## src/rtl/parity_frame_rx.sv

```systemverilog
// Serial deframer for start/d0..d3/parity/stop frames, sampled on an external bit strobe.
// Reports the nibble, parity mismatch and framing errors, and keeps a saturating error count.
module parity_frame_rx #(
  parameter bit PARITY_ODD = 1'b0,
  parameter int CNT_W      = 8
) (
  input  logic             clk,
  input  logic             rst,
  input  logic             bit_en,
  input  logic             din,
  input  logic             cnt_clr,
  output logic [3:0]       data,
  output logic             valid,
  output logic             parity_err,
  output logic             frame_err,
  output logic [CNT_W-1:0] err_cnt,
  output logic             busy
);

  typedef enum logic [1:0] {IDLE, DATA, PAR, STOP} state_t;

  state_t     state;
  logic [3:0] shift_reg;
  logic [1:0] bit_idx;
  logic       par_rx;

  // Frame state machine; every transition waits for a bit strobe, pulses last one clock.
  always_ff @(posedge clk) begin
    if (rst) begin
      state      <= IDLE;
      shift_reg  <= '0;
      bit_idx    <= '0;
      par_rx     <= 1'b0;
      data       <= '0;
      valid      <= 1'b0;
      parity_err <= 1'b0;
      frame_err  <= 1'b0;
    end else begin
      valid     <= 1'b0;
      frame_err <= 1'b0;
      if (bit_en) begin
        case (state)
          IDLE: begin
            if (!din) begin
              state   <= DATA;
              bit_idx <= 2'd0;
            end
          end
          DATA: begin
            shift_reg[bit_idx] <= din;
            if (bit_idx == 2'd3) state <= PAR;
            else bit_idx <= bit_idx + 2'd1;
          end
          PAR: begin
            par_rx <= din;
            state  <= STOP;
          end
          STOP: begin
            // A bad stop bit leaves data/parity_err from the last good frame untouched.
            if (din) begin
              data       <= shift_reg;
              parity_err <= ((^shift_reg) ^ par_rx) != PARITY_ODD;
              valid      <= 1'b1;
            end else begin
              frame_err  <= 1'b1;
            end
            state <= IDLE;
          end
          default: state <= IDLE;
        endcase
      end
    end
  end

  // Counts the registered error pulses one clock later, so a clear in the pulse cycle wins.
  always_ff @(posedge clk) begin
    if (rst || cnt_clr) begin
      err_cnt <= '0;
    end else if (((valid && parity_err) || frame_err) && (err_cnt != {CNT_W{1'b1}})) begin
      err_cnt <= err_cnt + CNT_W'(1);
    end
  end

  assign busy = (state != IDLE);

endmodule

```

## config.mk

```make
export PLATFORM = asap7
export DESIGN_NAME = parity_frame_rx
export DESIGN_NICKNAME = d
export VERILOG_FILES = /design/src/rtl/parity_frame_rx.sv
export SDC_FILE = /design/constraint.sdc
export NUM_CORES = 1
export LEC_CHECK = 0
export BUFFER_PORTS_ARGS = -buffer_cell BUFx2_ASAP7_75t_R
export CORE_UTILIZATION = 47
export CORNER = TC
export CTS_BUF_LIST = BUFx8_ASAP7_75t_R
export CTS_CLUSTER_DIAMETER = 30
export CTS_CLUSTER_SIZE = 12
export DETAILED_ROUTE_END_ITERATION = 8
export PLACE_DENSITY = 0.74
export SLEW_MARGIN = 10
export SYNTH_ARGS = -nofsm -noshare
export SYNTH_HDL_FRONTEND = slang
export SYNTH_SLANG_ARGS = --single-unit
```

## constraint.sdc

```tcl
# times in ps, capacitances in fF
create_clock -name clk -period 220 [get_ports clk]
set_clock_uncertainty 5 [all_clocks]
set_input_delay 22 -clock clk [delete_from_list [all_inputs] [get_ports clk]]
set_output_delay 22 -clock clk [all_outputs]
set_load 1 [all_outputs]
```

==> impl_metrics.toml, run 1 <==
[run_status]
outcome = "finished clean"

[yosys]
yosys.cell_count.top_type = "INVx1_ASAP7_75t_R"
netlist_instances = 135
synth.largest_area_cell = "DFFHQNx1_ASAP7_75t_R"
yosys_warnings = 1
post_synth.cell_area_avg_sq_um = 0.1255
synth_commonest_cells = "INVx1_ASAP7_75t_R (25), DFFHQNx1_ASAP7_75t_R (24), NAND2x1_ASAP7_75t_R (16), OA211x2_ASAP7_75t_R (11), OR4x1_ASAP7_75t_R (7)"
synth.lib_cells_used.distinct = 24
synth.yosys.seq_area_share_pct = 41.31
synthesis.nets = 140
yosys_most_used_dff = "DFFHQNx1_ASAP7_75t_R"
post-synth-top-area-fraction_pct = 41.31
ys_ff_latch = 24
synthesis.area_sq_um = 16.94
asyncSetResetFlopFracSynth_pct = 0
netlist_top_cells_area = "DFFHQNx1_ASAP7_75t_R (41%), NAND2x1_ASAP7_75t_R (8.3%), OA211x2_ASAP7_75t_R (7.6%)"

[sta]
total_of_endpoints_with_negative_setup_slack_in_the_final_report = 0
finalHoldViolations = 0
period_needed_ps = 210.7
worst-slew-pin-transition_ps = 71.86
max_clock_freq_mhz = 4747
unrepaired_setup_endpoints_after_global_routing = "false"
final_max_slew_viol_count = 0
maxSlewHeadroom_pct = 77.54
total_neg_setup_slack_ps = 0
fin_crit_sh_pct = 95.76

[die]
die_h_um = 8.003
die-area_sq_um = 64.05
core_region_area_sq_um = 33.68
starting_utilization_of_the_core_area_pct = 50.30
placementRows = 21
chipWidth_um = 8.003
design.portCount = 21

[grt]
grt_first_pass_wirelength_um = 475
grt_start_max_net_pins = 13
grtUsageTotal_pct = 5.439
grt_pass1_vias = 1137
globalRouteOverflowTotal = 0

[setup_path]
crit_type = "flip-flop to flip-flop"
cp.buffers_inverters = 0
worstPathCellList = "OR4x1 -> OR4x1 -> XNOR2x1 -> AND2x4"
critical_path_required_ps = 259
worst-endpoint-arrival_ps = 249
critical_path.max_stage_delay_ps = 55
cp_slowest_cell = "DFFHQNx1_ASAP7_75t_R"
worstSetupStartpointType = "flip-flop"
timing.reg2reg.setup_slack_ps = 9
critPathCaptureType = "flip-flop"
critPathMaxFanout = 3
crit_family = "simple AND/OR/NAND/NOR gates"
worst_path_most_repeated_cell = "OR4x1_ASAP7_75t_R"

[placement]
rd_place_congestion = 0.4591
dpl.hpwl_um = 211.9
buffer_ports.inserted = 20

[power]
power.density_nw_per_um2 = 11340
p_sw_share_pct = 20.63
switching_power_mw = 0.04778
ir_drop_mv = 4.274
pwr-share-seq_pct = 57.0
p_clk_share_pct = 36.2
power.share.combinational_pct = 6.8
total_leakage_power_nw = 19.96
internal_power_mw = 0.1838

[clocking]
clock_tree.root_cell = "BUFx8_ASAP7_75t_R"
clockBufferDepth = 2
worst_setup_hold_path_clk_slew_ps = 17
cts_made_buffers = 3
number_of_levels_the_h_tree_was_split_into = 1
clkSinkCount = 24
cts_tree = "built"
clkLatencyLatePin_ps = 46

[final_layout]
post_route_cells_drive_above_1_share_pct = 35.40
n_fill_cell = 186
area.growth.synth_to_final_pct = 20.57
layout.core_utilization_pct = 60.65
largest_register_ffs = 8
fin_nets = 168
insertedDiodeCount = 0

[routing]
highest_layer = "M5"
post_drt_wl_per_cell_um = 1.315
route.final.wire_length_um = 267
routedLengthm2_um = 114
post_drt_via_cell_ratio = 5.788
drt_pre_antenna_iters = 2
detailedRoute.firstIterationViolations = 27
ant_nets = 0
m3_wirelength_um = 126
routed-wl-m4_um = 16
post-route-drc-count = 0
routed_vias = 1175

[run]
cap_violations = 0

[hold_path]
min-delay-path-class = "primary input to flip-flop"
==> timing repair <==
item / in CTS / in global routing
endpoints found under the setup margin: 0 / 0
resized for setup: 0 / 0
hold endpoints to repair: 3 / 0
hold buffers: 1 / 0
setup buffers: 0 / 0
==> worst reg2reg max path, delay by kind of cell (launching register included) <==
kind	cells	stage delay [ps]
XOR/XNOR	1	29
flip-flops	1	55
AND/OR/NAND/NOR	3	121
==> logic make-up after synthesis <==
kind of cell	synth area share [%]
and+or+nand+nor	25.13
buffers and inverters	9.897
AOI/OAI and AO/OA	18.85
DFF	41.31
xor gates and xnor gates	4.819
==> placed cells by master (no fill, tap or decap), types with 2 or more instances in the layout <==
master	count
BUFx8_ASAP7_75t_R	3
AND3x1_ASAP7_75t_R	4
AND2x2_ASAP7_75t_R	2
OR4x1_ASAP7_75t_R	7
OR3x1_ASAP7_75t_R	5
NAND2x1_ASAP7_75t_R	16
NOR2x1_ASAP7_75t_R	5
XNOR2x2_ASAP7_75t_R	4
AOI21x1_ASAP7_75t_R	5
DFFHQNx1_ASAP7_75t_R	24
OA211x2_ASAP7_75t_R	11
OA21x2_ASAP7_75t_R	3
BUFx2_ASAP7_75t_R	21
AO21x1_ASAP7_75t_R	4
OAI21x1_ASAP7_75t_R	3
INVx1_ASAP7_75t_R	25
BUFx3_ASAP7_75t_R	9
OR2x2_ASAP7_75t_R	3
==> worst paths after layout <==
| kind | start | endpoint | cells past startpoint |
|---|---|---|---|
| max reg2reg | err_cnt[1] | err_cnt[6] | 4 |
| min reg2reg | par_rx | par_rx | 2 |
| min | rst | state[0] | 3 |
| max | err_cnt[1] | err_cnt[6] | 4 |
==> stage by stage <==
step	cells	hold slack (ps)	area (sq um)	setup slack, ps	total power, mW
2_1_floorplan	135	32.68	16.94	1.398	0.1489
3_3_place_gp	199	43.97	19.83	13.96	0.1515
3_5_place_dp	199	44.13	19.83	8.886	0.1517
4_1_cts	203	10.09	20.43	9.030	0.2330
5_1_grt	203	10.64	20.43	5.364	0.2367
6_report	203	8.310	20.43	9.320	0.2316
==> cell type report <==
| cell class | instances | area [sq um] | share of cell area, % |
|---|---|---|---|
| Inverter | 25 | 1.094 | 5.353 |
| Multi-Input combinational cell | 79 | 8.267 | 40.47 |
| Sequential cell | 24 | 6.998 | 34.26 |
| Tap cell | 42 | 1.225 | 5.996 |
| Timing Repair Buffer | 30 | 2.318 | 11.35 |
| Clock buffer | 3 | 0.5249 | 2.570 |
==> power groups by stage <==
stage	Combinational, mW	Clock [mW]	Sequential [mW]
2_1_floorplan	0.0126	0	0.136
5_1_grt	0.0166	0.0883	0.132
4_1_cts	0.0158	0.0852	0.132
6_report	0.0158	0.0839	0.132
3_3_place_gp	0.0152	0	0.136
3_5_place_dp	0.0154	0	0.136
==> layer usage <==
metal	track usage (%)	vias up
M1	-	496
M2	12.39	620
M3	10.87	44
M4	1.383	15
M5	1.843	0
M6	0	0
M7	0	-
(Power assumes the default switching activity.)
==> run 2: changes to the inputs <==
ABC_AREA = 1   (was unset)
PLACE_DENSITY = 0.73   (was 0.74)
==> run 2 against run 1 <==
Die area increased by 12%; flip-flop and latch count did not move; fmax decreased by 0.18%; clock power grew 7.7%; first-iteration DRC count fell by 78%; combinational power up 25%; power up 4.4%; synthesized cell count grew 19%; area after synthesis is 16% higher; via count increased by 11%; final cell count grew 17%; largest cell class unchanged; largest power group unchanged.
==> impl_metrics.toml, run 2 <==
[yosys]
post_synth.cell_area_avg_sq_um = 0.1229
synthesis.nets = 165
asyncSetResetFlopFracSynth_pct = 0
netlist_top_cells_area = "DFFHQNx1_ASAP7_75t_R (36%), AOI21x1_ASAP7_75t_R (12%), NAND2x1_ASAP7_75t_R (6.7%)"
synth.yosys.seq_area_share_pct = 35.58
synth_commonest_cells = "INVx1_ASAP7_75t_R (27), DFFHQNx1_ASAP7_75t_R (24), AOI21x1_ASAP7_75t_R (21), NAND2x1_ASAP7_75t_R (15), OAI21x1_ASAP7_75t_R (11)"
yosys_most_used_dff = "DFFHQNx1_ASAP7_75t_R"
synth.largest_area_cell = "DFFHQNx1_ASAP7_75t_R"
post-synth-top-area-fraction_pct = 35.58
synthesis.area_sq_um = 19.67
synth.lib_cells_used.distinct = 23
yosys_warnings = 1
ys_ff_latch = 24
netlist_instances = 160
yosys.cell_count.top_type = "INVx1_ASAP7_75t_R"

[final_layout]
final_common_cell = "INVx1_ASAP7_75t_R"
finish.cell_count_without_fillers = 238
insertedDiodeCount = 0
n_fill_cell = 225
area.sequential_sq_um = 6.998
fin_nets = 198
largest_register_ffs = 8
multi_input_combinational_cell_area_sq_um = 10.82
layout.core_utilization_pct = 59.59
layout_common_cells = "INVx1_ASAP7_75t_R (27), DFFHQNx1_ASAP7_75t_R (24), AOI21x1_ASAP7_75t_R (21), BUFx2_ASAP7_75t_R (20), NAND2x1_ASAP7_75t_R (15)"
area.growth.synth_to_final_pct = 20.91
post_route_cells_drive_above_1_share_pct = 34.90

[clocking]
cts_made_buffers = 3
clkSinkCount = 24
worst_setup_hold_path_clk_slew_ps = 17
postcts_setup_bufs = 0
cts_tree = "built"
postCtsResizedCells = 0
clkLatencyLatePin_ps = 47
number_of_levels_the_h_tree_was_split_into = 1
cts-hold-fix-buffers = 0
clock_tree.root_cell = "BUFx8_ASAP7_75t_R"
clockBufferDepth = 2

[placement]
rd_place_congestion = 0.5158
place_inst = 234
dpl.hpwl_um = 249.9
buffer_ports.inserted = 20

[setup_path]
worstPathCellList = "NOR2x2 -> NAND2x2 -> OAI21x1 -> XOR2x1 -> NOR2x2"
worst-endpoint-arrival_ps = 241
worstReg2RegStart = "err_cnt[1]"
critPathMaxFanout = 8
worst_path_most_repeated_cell = "NOR2x2_ASAP7_75t_R"
worstSetupStartpoint = "err_cnt[1]"
cp_slowest_cell = "DFFHQNx1_ASAP7_75t_R"
cp.buffers_inverters = 0
crit_family = "flip-flops"
worstSetupStartpointType = "flip-flop"
crit_type = "flip-flop to flip-flop"
critical_path.max_stage_delay_ps = 68
critPathCaptureType = "flip-flop"
critical_path_required_ps = 250

[run_status]
outcome = "finished clean"

[routing]
ant_nets = 0
detailedRoute.firstIterationViolations = 6
post_drt_wl_per_cell_um = 1.231
routed_vias = 1304
drt_pre_antenna_iters = 2
route.final.wire_length_um = 293
post-route-drc-count = 0
post_drt_via_cell_ratio = 5.479

[die]
chipWidth_um = 8.468
die_h_um = 8.468
die-area_sq_um = 71.71
core_region_area_sq_um = 39.91
starting_utilization_of_the_core_area_pct = 49.29
placementRows = 23
design.portCount = 21

[grt]
grt_first_pass_wirelength_um = 533
grt_pass1_vias = 1351
grtUsageTotal_pct = 5.768
grt_start_max_net_pins = 15
globalRouteOverflowTotal = 0

[power]
power.density_nw_per_um2 = 10170
ir_drop_mv = 4.514
total_leakage_power_nw = 22.49

[sta]
final_max_slew_viol_count = 0
fin_crit_sh_pct = 95.93
finalHoldViolations = 0
total_of_endpoints_with_negative_setup_slack_in_the_final_report = 0
maxSlewHeadroom_pct = 74.80
unrepaired_setup_endpoints_after_global_routing = "false"
max_clock_freq_mhz = 4738
total_neg_setup_slack_ps = 0
worst-slew-pin-transition_ps = 80.65
period_needed_ps = 211.1

[run]
cap_violations = 0

[hold_path]
min-delay-path-class = "primary input to flip-flop"
min-delay-start = "din"
-- run 2: cell count changes in the layout (fill, tap and decap cells not counted), sizes merged, moves of 2 or more --
| cell | delta |
|---|---|
| INV | +10 |
| OR4 | -7 |
| XNOR2 | -3 |
| OA21 | +6 |
| XOR2 | +3 |
| OA211 | -10 |
| OAI21 | +8 |
| AOI21 | +16 |
| NAND2 | +2 |
| OR2 | -3 |
| NOR2 | +10 |
-- run 2: worst min-delay path: stages --
cell and delay, ps:
BUFx2_ASAP7_75t_R 18, INVx2_ASAP7_75t_R 15, AND3x1_ASAP7_75t_R 20
-- run 2: worst paths after layout --
path | to | slack (ps) | cells past startpoint
min | frame_err | 10 | 3
max | err_cnt[0] | 9 | 5
min reg2reg | err_cnt[4] | 58 | 1
max reg2reg | err_cnt[0] | 9 | 5
-- run 2: logic make-up (layout without fill, tap and decap cells) --
kind of cell | after synthesis | in the layout | share of synthesized area (%)
DFF | 24 | 24 | 35.58
and+or+nand+nor | 47 | 47 | 23.94
buffers and inverters | 37 | 69 | 9.414
AOI/OAI and AO/OA | 47 | 47 | 26.91
xor gates and xnor gates | 5 | 5 | 4.151
-- run 2: metrics by stage --
stage | worst slack, ps | hold WS [ps] | power [mW] | instance area (sq um)
after detailed placement | 4.665 | 59.26 | 0.1563 | 23.18
final | 8.949 | 10.26 | 0.2419 | 23.78
after CTS | 8.899 | 10.73 | 0.2436 | 23.78
after global placement | 8.861 | 58.13 | 0.1561 | 23.18
after floorplan | 3.262 | 34.27 | 0.1523 | 19.67
after global routing | 1.021 | 11.66 | 0.2473 | 23.78
-- run 2: final cells by class --
type | instances | share of cell area, %
multi-input combinational | 99 | 45.49
sequential | 24 | 29.43
clock inverter | 1 | 0.3066
tap | 46 | 5.641
clock buffer | 3 | 2.207
timing repair buffer | 31 | 10.18
inverter | 34 | 6.744
-- run 2: power breakdown --
part           internal, mW  switching [mW]
logic               0.00640          0.0134
clock network        0.0485          0.0420
registers             0.130         0.00117
-- run 2: routing by layer --
layer	part of all wire, %	track usage, %	up-vias	wire length (um)
M5	3.1	1.575	0	9
M3	49	12.46	43	144
M4	6.5	2.041	13	19
M6	0	0	0	0
M7	0	0	-	0
M2	41	11.85	683	119
M1	-	-	565	-
==> run 3: changes to the inputs <==
SETUP_SLACK_MARGIN = 15.0   (was unset)
==> run 3 against run 2 <==
Routed wire length up 6.8%; count of clock-buffer cells in the layout stayed put; via count rose by 3.7%; final area up 5.5%; flip-flop and latch count is the same; die area unchanged; critical endpoint is now busy; largest cell class unchanged.
==> impl_metrics.toml, run 3 (synthesis gave the netlist of run 2 again) <==
[setup_path]
critical_path_required_ps = 193
critPathCaptureType = "primary output"
cp_slowest_cell = "DFFHQNx2_ASAP7_75t_R"
critical_path.max_stage_delay_ps = 70
worstPathCellList = "BUFx6f -> NAND2x2 -> BUFx2"
critPathMaxFanout = 3
crit_type = "flip-flop to primary output"
worstSetupStartpointType = "flip-flop"
worst-endpoint-arrival_ps = 174

[grt]
grt_first_pass_wirelength_um = 550
globalRouteOverflowTotal = 0
grt_pass1_vias = 1368
grt_start_max_net_pins = 15
grtUsageTotal_pct = 6.041

[power]
total_leakage_power_nw = 25.22
power.density_nw_per_um2 = 9661
ir_drop_mv = 3.775

[sta]
unrepaired_setup_endpoints_after_global_routing = "true"
maxSlewHeadroom_pct = 81.51
final_max_slew_viol_count = 0
total_neg_setup_slack_ps = 0
whs_ps = 10.67
finalHoldViolations = 0
total_of_endpoints_with_negative_setup_slack_in_the_final_report = 0
max_clock_freq_mhz = 4963
worst-slew-pin-transition_ps = 59.17
fin_crit_sh_pct = 91.58
period_needed_ps = 201.5

[clocking]
clkLatencyLatePin_ps = 45
number_of_levels_the_h_tree_was_split_into = 1
clockBufferDepth = 2
clock_tree.root_cell = "BUFx8_ASAP7_75t_R"
cts_made_buffers = 3
cts_tree = "built"
worst_setup_hold_path_clk_slew_ps = 16
clkSinkCount = 24

[routing]
post_drt_via_cell_ratio = 5.430
routed_vias = 1352
drt_pre_antenna_iters = 2
ant_nets = 0
routedLengthm2_um = 109
detailedRoute.firstIterationViolations = 4
routed-wl-m4_um = 19
route.final.wire_length_um = 313
m3_wirelength_um = 173
post-route-drc-count = 0
highest_layer = "M5"
post_drt_wl_per_cell_um = 1.257

[run]
cap_violations = 0

[final_layout]
largest_register_ffs = 8
area.sequential_sq_um = 7.028
layout_common_cells = "INVx1_ASAP7_75t_R (28), DFFHQNx1_ASAP7_75t_R (22), AOI21x1_ASAP7_75t_R (21), BUFx2_ASAP7_75t_R (20), BUFx3_ASAP7_75t_R (20)"
final_common_cell = "INVx1_ASAP7_75t_R"
post_route_cells_drive_above_1_share_pct = 40.39
multi_input_combinational_cell_area_sq_um = 11.02
insertedDiodeCount = 0
n_fill_cell = 227
area.growth.synth_to_final_pct = 27.50
fin_nets = 209

[die]
chipWidth_um = 8.468
placementRows = 23
die-area_sq_um = 71.71
design.portCount = 21
starting_utilization_of_the_core_area_pct = 49.29
die_h_um = 8.468
core_region_area_sq_um = 39.91

[placement]
buffer_ports.inserted = 20
rd_place_congestion = 0.5262
dpl.hpwl_um = 258.7

[run_status]
outcome = "finished clean"

[hold_path]
min-delay-path-class = "primary input to flip-flop"
==> run 3: changes by cell type in the layout (fill, tap and decap cells not counted), moves of 2 or more <==
cell	change
DFFHQNx1_ASAP7_75t_R	-2
BUFx3_ASAP7_75t_R	+9
AND3x2_ASAP7_75t_R	+2
AND3x1_ASAP7_75t_R	-3
DFFHQNx2_ASAP7_75t_R	+2
BUFx6f_ASAP7_75t_R	+2
==> run 3: critical path, delay by kind of cell (launching register included) <==
kind	cells	cell delay (ps)
DFF	1	70
buffers and inverters	2	48
and+or+nand+nor	1	11
==> run 3: final cells by class <==
class / instances / area share [%]
Multi-Input combinational cell: 99 / 43.95
Sequential cell: 24 / 28.02
Timing Repair Buffer: 42 / 13.95
Inverter: 34 / 6.453
Tap cell: 46 / 5.349
Clock buffer: 3 / 2.093
Clock inverter: 1 / 0.1744
==> run 3: what timing repair did <==
| action | in CTS | in global routing |
|---|---|---|
| endpoints found under the setup margin | 10 | 16 |
| pin swaps | 4 | 9 |
| hold buffers | 0 | 0 |
| gates resized for setup | 0 | 2 |
| setup buffers | 6 | 7 |
==> run 3: path summary, 6_finish.rpt <==
| path | start | endpoint | slack [ps] | cells after the start |
|---|---|---|---|---|
| max | state[0] | busy | 19 | 3 |
| min | bit_en | state[1] | 11 | 3 |
| max reg2reg | state[1] | state[1] | 19 | 5 |
| min reg2reg | data[2] | data[2] | 63 | 2 |
==> run 3: per-stage QoR <==
| step | power (mW) | setup WS (ps) | std cells | util [%] | instance area [sq um] |
|---|---|---|---|---|---|
| 2_1_floorplan | 0.1528 | 8.834 | 160 | - | 19.84 |
| 3_3_place_gp | 0.1561 | 8.991 | 232 | 58.09 | 23.18 |
| 3_5_place_dp | 0.1564 | 6.136 | 232 | 58.09 | 23.18 |
| 4_1_cts | 0.2408 | 16.89 | 242 | 60.98 | 24.33 |
| 5_1_grt | 0.2470 | 10.36 | 249 | 62.84 | 25.08 |
| 6_report | 0.2423 | 18.52 | 249 | 62.84 | 25.08 |
==> run 3: per-layer routing <==
layer	up-vias	track usage, %
M1	588	-
M5	0	2.142
M6	0	0
M7	-	0
M2	717	11.41
M4	14	2.041
M3	33	13.62
==> run 3: power by group <==
group          leakage [nW]  switching [mW]  internal, mW
combinational          19.1          0.0141       0.00911
sequential             5.36         0.00139         0.131
clock                 0.742          0.0393        0.0475
total                  25.2          0.0548         0.187
